### config.mk
export PLATFORM = ihp-sg13g2
export DESIGN_NAME = vga_timing_gen
export DESIGN_NICKNAME = d
export VERILOG_FILES = /design/src/rtl/vga_pkg.sv /design/src/rtl/vga_axis_counter.sv /design/src/rtl/vga_timing_gen.sv
export SDC_FILE = /design/constraint.sdc
export NUM_CORES = 1
export LEC_CHECK = 0
export ABC_AREA = 1
export BUFFER_PORTS_ARGS = -buffer_cell sg13g2_buf_2
export CORE_MARGIN = 20
export CORE_UTILIZATION = 43
export DETAILED_ROUTE_END_ITERATION = 7
export GPL_TIMING_DRIVEN = 0
export HOLD_SLACK_MARGIN = 0.1
export MAX_ROUTING_LAYER = Metal4
export PLACE_DENSITY = 0.64
export SYNTH_ARGS = -nofsm -noshare
export SYNTH_HDL_FRONTEND = slang
export SYNTH_HIERARCHICAL = 1
export SYNTH_SLANG_ARGS = --single-unit
### constraint.sdc
create_clock -name clk -period 4.2 [get_ports clk]
set_clock_uncertainty 0.2 [all_clocks]
set_input_delay 0.84 -clock clk [delete_from_list [all_inputs] [get_ports clk]]
set_output_delay 0.84 -clock clk [all_outputs]
set_load 0.02 [all_outputs]
### src/rtl/vga_pkg.sv
// Shared VGA timing constants (640x480@60 defaults) and derived totals.
// Used by vga_timing_gen and vga_axis_counter.
package vga_pkg;

    localparam int CNT_W = 10;

    localparam int H_DISPLAY_DEF = 640;
    localparam int H_FRONT_DEF   = 16;
    localparam int H_SYNC_DEF    = 96;
    localparam int H_BACK_DEF    = 48;

    localparam int V_DISPLAY_DEF = 480;
    localparam int V_BOTTOM_DEF  = 10;
    localparam int V_SYNC_DEF    = 2;
    localparam int V_TOP_DEF     = 33;

    typedef logic [CNT_W-1:0] cnt_t;

    function automatic int axis_total(input int display, input int front,
                                      input int sync, input int back);
        return display + front + sync + back;
    endfunction

    localparam int H_TOTAL_DEF = axis_total(H_DISPLAY_DEF, H_FRONT_DEF, H_SYNC_DEF, H_BACK_DEF);
    localparam int V_TOTAL_DEF = axis_total(V_DISPLAY_DEF, V_BOTTOM_DEF, V_SYNC_DEF, V_TOP_DEF);

endpackage

### src/rtl/vga_axis_counter.sv
// One timing axis: wrapping position counter with carry-out, registered
// active-low sync decode and look-ahead active-region decode.
module vga_axis_counter
    import vga_pkg::*;
#(
    parameter int DISPLAY = H_DISPLAY_DEF,
    parameter int FRONT   = H_FRONT_DEF,
    parameter int SYNC    = H_SYNC_DEF,
    parameter int BACK    = H_BACK_DEF
) (
    input  logic clk,
    input  logic reset,
    input  logic step,
    output cnt_t count,
    output logic carry,
    output logic sync_n,
    output logic next_active
);

    localparam cnt_t LAST_C       = cnt_t'(axis_total(DISPLAY, FRONT, SYNC, BACK) - 1);
    localparam cnt_t SYNC_FIRST_C = cnt_t'(DISPLAY + FRONT);
    localparam cnt_t SYNC_LAST_C  = cnt_t'(DISPLAY + FRONT + SYNC - 1);
    localparam cnt_t ACT_END_C    = cnt_t'(DISPLAY);

    cnt_t count_r;
    cnt_t count_next_s;
    logic carry_s;
    logic sync_n_r;
    logic sync_n_next_s;
    logic active_next_s;

    // Next position and wrap carry for this axis
    always_comb begin
        count_next_s = count_r;
        carry_s      = 1'b0;
        if (step) begin
            if (count_r == LAST_C) begin
                count_next_s = '0;
                carry_s      = 1'b1;
            end else begin
                count_next_s = count_r + 10'd1;
            end
        end else begin
            count_next_s = count_r;
        end
    end

    // Decode from the next position so registered outputs line up with count
    always_comb begin
        sync_n_next_s = !((count_next_s >= SYNC_FIRST_C) && (count_next_s <= SYNC_LAST_C));
        active_next_s = (count_next_s < ACT_END_C);
    end

    // Position and sync registers
    always_ff @(posedge clk or posedge reset) begin
        if (reset) begin
            count_r  <= '0;
            sync_n_r <= 1'b1;
        end else begin
            count_r  <= count_next_s;
            sync_n_r <= sync_n_next_s;
        end
    end

    assign count       = count_r;
    assign carry       = carry_s;
    assign sync_n      = sync_n_r;
    assign next_active = active_next_s;

endmodule

### src/rtl/vga_timing_gen.sv
// VGA raster timing generator built from two vga_axis_counter instances.
// Optional frame counter enabled by macro VGA_FRAME_COUNTER_EN.
module vga_timing_gen
    import vga_pkg::*;
#(
    parameter int H_DISPLAY = H_DISPLAY_DEF,
    parameter int H_FRONT   = H_FRONT_DEF,
    parameter int H_SYNC    = H_SYNC_DEF,
    parameter int H_BACK    = H_BACK_DEF,
    parameter int V_DISPLAY = V_DISPLAY_DEF,
    parameter int V_BOTTOM  = V_BOTTOM_DEF,
    parameter int V_SYNC    = V_SYNC_DEF,
    parameter int V_TOP     = V_TOP_DEF
) (
    input  logic       clk,
    input  logic       reset,
    input  logic       pix_ce,
    output logic [9:0] hpos,
    output logic [9:0] vpos,
    output logic       hsync,
    output logic       vsync,
    output logic       display_on,
    output logic       frame_start,
    output logic [9:0] frame_count
);

    logic h_carry_s;
    logic v_carry_s;
    logic h_active_next_s;
    logic v_active_next_s;
    logic display_on_r;
    logic display_on_next_s;
    logic frame_start_r;

    vga_axis_counter #(
        .DISPLAY (H_DISPLAY),
        .FRONT   (H_FRONT),
        .SYNC    (H_SYNC),
        .BACK    (H_BACK)
    ) u_h_axis (
        .clk         (clk),
        .reset       (reset),
        .step        (pix_ce),
        .count       (hpos),
        .carry       (h_carry_s),
        .sync_n      (hsync),
        .next_active (h_active_next_s)
    );

    // Lines advance only on the pixel edge that wraps the horizontal axis
    vga_axis_counter #(
        .DISPLAY (V_DISPLAY),
        .FRONT   (V_BOTTOM),
        .SYNC    (V_SYNC),
        .BACK    (V_TOP)
    ) u_v_axis (
        .clk         (clk),
        .reset       (reset),
        .step        (h_carry_s),
        .count       (vpos),
        .carry       (v_carry_s),
        .sync_n      (vsync),
        .next_active (v_active_next_s)
    );

    // Visible-region flag for the upcoming position
    always_comb begin
        display_on_next_s = display_on_r;
        if (pix_ce) begin
            display_on_next_s = h_active_next_s & v_active_next_s;
        end else begin
            display_on_next_s = display_on_r;
        end
    end

    // frame_start is a single-clock pulse following the frame wrap edge
    always_ff @(posedge clk or posedge reset) begin
        if (reset) begin
            display_on_r  <= 1'b1;
            frame_start_r <= 1'b0;
        end else begin
            display_on_r  <= display_on_next_s;
            frame_start_r <= v_carry_s;
        end
    end

`ifdef VGA_FRAME_COUNTER_EN
    logic [9:0] frame_count_r;

    // Completed-frame counter, wraps naturally at 1024
    always_ff @(posedge clk or posedge reset) begin
        if (reset) begin
            frame_count_r <= 10'd0;
        end else if (v_carry_s) begin
            frame_count_r <= frame_count_r + 10'd1;
        end else begin
            frame_count_r <= frame_count_r;
        end
    end

    assign frame_count = frame_count_r;
`else
    assign frame_count = 10'd0;
`endif

    assign display_on  = display_on_r;
    assign frame_start = frame_start_r;

endmodule

Word-level counts from Yosys, hierarchy flattened
Index checks and enable logic that the tools add are counted.
{ "totals": {"regBits": 24, "latch_bits": 0, "ramBits": 0, "rom_bits": 0, "inputBits": 3, "output_inout_bits": 34, "wordCells": 29, "mem_count": 0} }
{ "op_classes": {"add_sub_neg": 2, "mul": 0, "div_mod_pow": 0, "order_cmp": 6, "eq_ne": 2, "n_shift": 0, "muxes": 8, "bitwise_logic": 1, "reduce_logical": 4} }
{ "ops": {"columns": ["op", "count"], "rows": [
  ["10-bit two-way mux", 4],
  ["10-bit by 1-bit adder with 10-bit output (second input constant)", 2],
  ["10-bit == test (second input constant)", 2],
  ["10-bit greater-or-equal comparator (second input constant)", 1],
  ["10-bit by 9-bit greater-or-equal comparator with 1-bit output (second input constant)", 1],
  ["10-bit less-or-equal comparator (second input constant)", 1],
  ["10-bit by 9-bit less-or-equal comparator with 1-bit output (second input constant)", 1],
  ["10-bit less-than comparator (second input constant)", 1],
  ["10-bit by 9-bit less-than comparator with 1-bit output (second input constant)", 1],
  ["1-bit two-way mux", 4],
  ["1-bit logical AND", 2],
  ["1-bit logical NOT", 2],
  ["1-bit AND", 1]
]} }

Depth between registers and ports, before layout
{ "logic_depth": {"ltp_word": 7, "mapped_depth": 16, "ltp_nobuf": 16} }

Cells and area by module
Netlist, hierarchy kept.
{ "by_module_without_submodules": {"columns": ["module", "n_inst", "cells_each", "area_per_inst_um2", "seq_area_each_um2"], "rows": [
  ["vga_axis_counter (u_v_axis)", 1, 71, 1068.6, 538.9],
  ["vga_axis_counter (u_h_axis)", 1, 73, 1050.5, 538.9],
  ["vga_timing_gen", 1, 19, 226.8, 98.0]
]} }

Worst setup path before layout
No wires, ideal clock.
{ "synth_path": {"path_type": "input to register", "from": "input pix_ce", "to": "register display_on_r (netlist: display_on)", "setup_ns": 0.118, "t_arrival_ns": 2.135, "t_required_ns": 3.882, "slack_ns": 1.746, "cell_stages": 16, "path_buffers": 0, "cell_sequence": "nand2_2 > nor2_1 > nand3_1 > nor2_1 > nand2_1 > inv_1 > nor2b_2 > nand4_1 > nor3_2 > nand3_1 > nand2_1 > nor2b_2 > nor2b_1 > nand2_2 > nand2_2 > nand2_1"} }
{ "synth_via": {"elab_chain_len": 4, "elab_cells_between_ends": 6, "cone_classes": "order compare: 2; mux: 3; bitwise: 1"} }
{ "synth_lines": {"columns": ["element", "line_no", "text"], "rows": [
  ["start: declaration", "vga_timing_gen.sv:17", "input logic pix_ce,"],
  ["1-bit two-way mux", "vga_axis_counter.sv:36", "if (step) begin"],
  ["via h_carry_s", "vga_timing_gen.sv:27", "logic h_carry_s;"],
  ["10-bit two-way mux", "vga_axis_counter.sv:36", null],
  ["via u_v_axis.count_next_s[9]", "vga_axis_counter.sv:26", "cnt_t count_next_s;"],
  ["10-bit by 9-bit less-than comparator with 1-bit output", "vga_axis_counter.sv:51", "active_next_s = (count_next_s < ACT_END_C);"],
  ["via v_active_next_s", "vga_timing_gen.sv:30", "logic v_active_next_s;"],
  ["1-bit AND", "vga_timing_gen.sv:70", "display_on_next_s = h_active_next_s & v_active_next_s;"],
  ["end signal: assignment", "vga_timing_gen.sv:82", "display_on_r <= display_on_next_s;"],
  ["end: declaration", "vga_timing_gen.sv:31", "logic display_on_r;"]
]} }
The timed path passes the listed nets, and every way through them passes these cells.
A chain may end at the register's enable or synchronous reset.

Final worst setup path
Ends and elaborated chain as after synthesis.

==> results.tsv <==
stage	metric	value	unit
outcome	result of the run	finished, final reports clean	
flow_run	max-cap violation count	0	
clock_network	clock tree from TritonCTS	done	
sta	final period demand of the worst path	2.63	ns
grt	first-pass GRT wire length	6790	um
sta	Setup TNS	0	ns
floorplan	die height	114	um
drt	Detailed Route Iter0 Violations	53	
floorplan	I/O pins	37	
placement	count of buffers from port buffering	26	
floorplan	area of the core region	0.00500	mm^2
setup_path	category of the worst setup path launch point	input port	
sta	number of hold violations in the final report	0	
placement	cell area reported after detailed placement	0.00266	mm^2
setup_path	reg2reg start	u_h_axis/count[0]	
drt	via count of the routed design	1009	
setup_path	critical path arrival	2.51	ns
grt	GRT Overall Usage	6.86	%
grt	antenna violations before repair	0	
clock_network	post-CTS setup buffer count	0	
sta	Max Freq	380	MHz
synthesis	library cells used by synthesis	22	
cells_and_area	Final Non-Filler Cells	205	
setup_path	capture point of the worst reg-to-reg path	display_on	
floorplan	die width	114	um
sta	Slew Limit Headroom	90.1	%
clock_network	deepest clock path buffer count	2	
hold_path	hold path endpoint	display_on	
drt	length of the first detailed-routing pass in iterations	4	
setup_path	worst path required time	4.08	ns
cells_and_area	share of cells above drive strength 1	23.4	%
floorplan	standard-cell rows	18	
drt	Via density	4.92	
clock_network	clock slew at the register clock pins of the worst setup and hold paths	0.04	ns
setup_path	Worst Setup Path Type	input port to flip-flop	
synthesis	Seq cells post-synth	24	
cells_and_area	post-route core utilization	54.7	%
floorplan	Taps Inserted	0	
hold_path	cell depth of the worst hold path	2	
sta	number of max-fanout violations in the final report	0	
synthesis	average footprint of a synthesized cell	14.4	um^2
clock_network	CTS buffer count	5	
grt	vias in the first global route	1082	
floorplan	effective utilization at floorplan	46.9	%
clock_network	quantity of gates resized following cts	0	
sta	Final period util	62.6	%
grt	total grt overflow	0	
drt	remaining number of nets flagged by the antenna check after routing	0	
power	P_leak	148	nW
clock_network	root cell of the clock tree	sg13g2_buf_4	
drt	number of DRC violations after detailed routing	0	
placement	Post-DP HPWL	3440	um
hold_path	type of the worst min-delay path	flip-flop to flip-flop	
floorplan	DIE AREA	0.0130	mm^2
cells_and_area	synthesis-to-layout area growth	16.6	%
sta	# setup viols final	0	
clock_network	hold bufs inserted after CTS	0	
power	power per cell area	238	mW/mm^2
setup_path	Worst R2R Setup Slack	2.07	ns
synthesis	leading post-synthesis cells by cell area	sg13g2_dfrbpq_1 50%, sg13g2_inv_1 7.0%, sg13g2_nand3_1 6.6%, sg13g2_nand2_1 6.5%, sg13g2_nor2_1 5.3%	
drt	Metal4 Routed Length	36	um
cells_and_area	antenna cells	0	
drt	wire length per cell after detailed routing	20.5	um
power	total power consumption of the routed design	651	uW
grt	largest net degree at the start of global routing	9	
drt	total wirelength of the detailed-routed design	4190	um
synthesis	post-synthesis cell area	0.00235	mm^2
placement	RD Place Congestion	0.606	
drt	post-route Metal2 wirelength	2500	um
synthesis	portion of synthesized cell area occupied by the leading cell type	50.1	%
setup_path	Worst Reg2Reg Path Length in Cells	16	
placement	# placed instances	200	
cells_and_area	area of all placed cells without fillers	0.00273	mm^2
synthesis	number of cells produced by synthesis	163	
power	peak supply drop	1.06	mV
setup_path	critical-path maximum fanout	5	
sta	number of pins with negative max-slew slack in the final report	0	
cells_and_area	nets@finish	210	
drt	Metal3 wire length	1660	um
drt	highest metal layer with signal wires	Metal4	
sta	RSZ-0062 raised after global routing	no	
sta	slew of the pin with the lowest slew margin	0.247	ns
clock_network	sink count of the clock tree	24	
synthesis	fraction of the yosys area taken by sequential cells	50.1	%
synthesis	post-synthesis cell type with the largest combined area	sg13g2_dfrbpq_1	
clock_network	deepest level of the CTS H-tree	2	
clock_network	clock latency of the later-clocked register in the worst-skew pair	0.19	ns
synthesis	number of synthesis warnings	5	
hold_path	hold_sp	display_on	
setup_path	Worst setup EP type	flip-flop	
[through the flow]
step / worst slack (ns) / hold WS [ns]
after floorplan: 1.75 / 0.0700
after global placement: 1.37 / 0.0841
after detailed placement: 1.36 / 0.0917
after CTS: 1.56 / 0.106
after global routing: 1.38 / 0.117
final: 1.57 / 0.102
[synthesized netlist by cell type]
cell type and number:
sg13g2_a22oi_1 1, sg13g2_and2_1 1, sg13g2_tielo 1, sg13g2_xnor2_1 6, sg13g2_nor3_1 3, sg13g2_inv_1 30, sg13g2_nand3_1 17, sg13g2_dfrbpq_1 24
sg13g2_nand2_2 7, sg13g2_nor2b_1 2, sg13g2_nand4_1 5, sg13g2_nor2_2 3, sg13g2_inv_2 1, sg13g2_nand2_1 21, sg13g2_nor3_2 4, sg13g2_nand2b_1 4
sg13g2_nor2_1 17, sg13g2_o21ai_1 1, sg13g2_buf_1 10, sg13g2_xor2_1 2, sg13g2_nor2b_2 2, sg13g2_a21oi_1 1
[report_power, final]
| group | switching, mW | total, mW | internal, mW |
|---|---|---|---|
| sequential | 0.0329 | 0.403 | 0.370 |
| clock | 0.0488 | 0.0928 | 0.0439 |
| combinational | 0.0968 | 0.155 | 0.0578 |
| total | 0.178 | 0.651 | 0.472 |
[per-layer routing]
| metal | global-route usage (%) | up-vias |
|---|---|---|
| Metal5 | - | - |
| Metal4 | 0 | 0 |
| Metal3 | 7.18 | 10 |
| Metal2 | 13.3 | 412 |
| Metal1 | - | 587 |
[how the worst max path moves through the flow]
stage / start / end / slack (ns) / cells past startpoint
2_1_floorplan: pix_ce / display_on / 1.75 / 16
3_3_place_gp: pix_ce / display_on / 1.37 / 17
3_5_place_dp: pix_ce / display_on / 1.36 / 17
4_1_cts: pix_ce / display_on / 1.56 / 17
5_1_grt: pix_ce / display_on / 1.38 / 17
6_report: pix_ce / display_on / 1.57 / 17
[kinds of logic after synthesis]
kind of cell              Yosys count  share of synthesized area (%)
AOI/OAI and AO/OA                   3                           1.24
DFF                                24                           50.1
xor gates and xnor gates            8                           4.95
other                               1                          0.309
buffers and inverters              41                           10.4
and+or+nand+nor                    86                           33.0
[layout by cell type (no fill, tap or decap), drive strengths merged]
cell type  instances
xor2               2
nand2b             4
dfrbpq            24
nand3             17
tielo             10
nor2              20
nand4              5
nor2b              4
a22oi              1
o21ai              1
nor3               7
xnor2              6
a21oi              1
buf               43
and2               1
inv               31
nand2             28
[registers in the layout, indices dropped and copies added, names as in the netlist]
register	count
u_h_axis/count	10
u_h_axis/sync_n	1
u_v_axis/sync_n	1
display_on	1
u_v_axis/count	10
frame_start	1
[final cells by class]
cell class / count / area, um^2
Clock buffer: 5 / 72.6
Sequential cell: 24 / 1180
Buffer: 10 / 72.6
Multi-Input combinational cell: 97 / 920
Tie cell: 10 / 72.6
Inverter: 31 / 171
Fill cell: 303 / 2260
Timing Repair Buffer: 28 / 250
[worst max-delay path: stages]
cell	delay, ns
sg13g2_buf_2	0.09
sg13g2_nand2_2	0.08
sg13g2_nor2_1	0.09
sg13g2_nand3_1	0.11
sg13g2_nor2_1	0.11
sg13g2_nand2_1	0.12
sg13g2_inv_1	0.13
sg13g2_nor2b_2	0.18
sg13g2_nand4_1	0.22
sg13g2_nor3_2	0.13
sg13g2_nand3_1	0.09
sg13g2_nand2_1	0.06
sg13g2_nor2b_2	0.04
sg13g2_nor2b_1	0.08
sg13g2_nand2_2	0.07
sg13g2_nand2_2	0.03
sg13g2_nand2_1	0.04
Note: power is estimated with default switching activity, not from simulation.
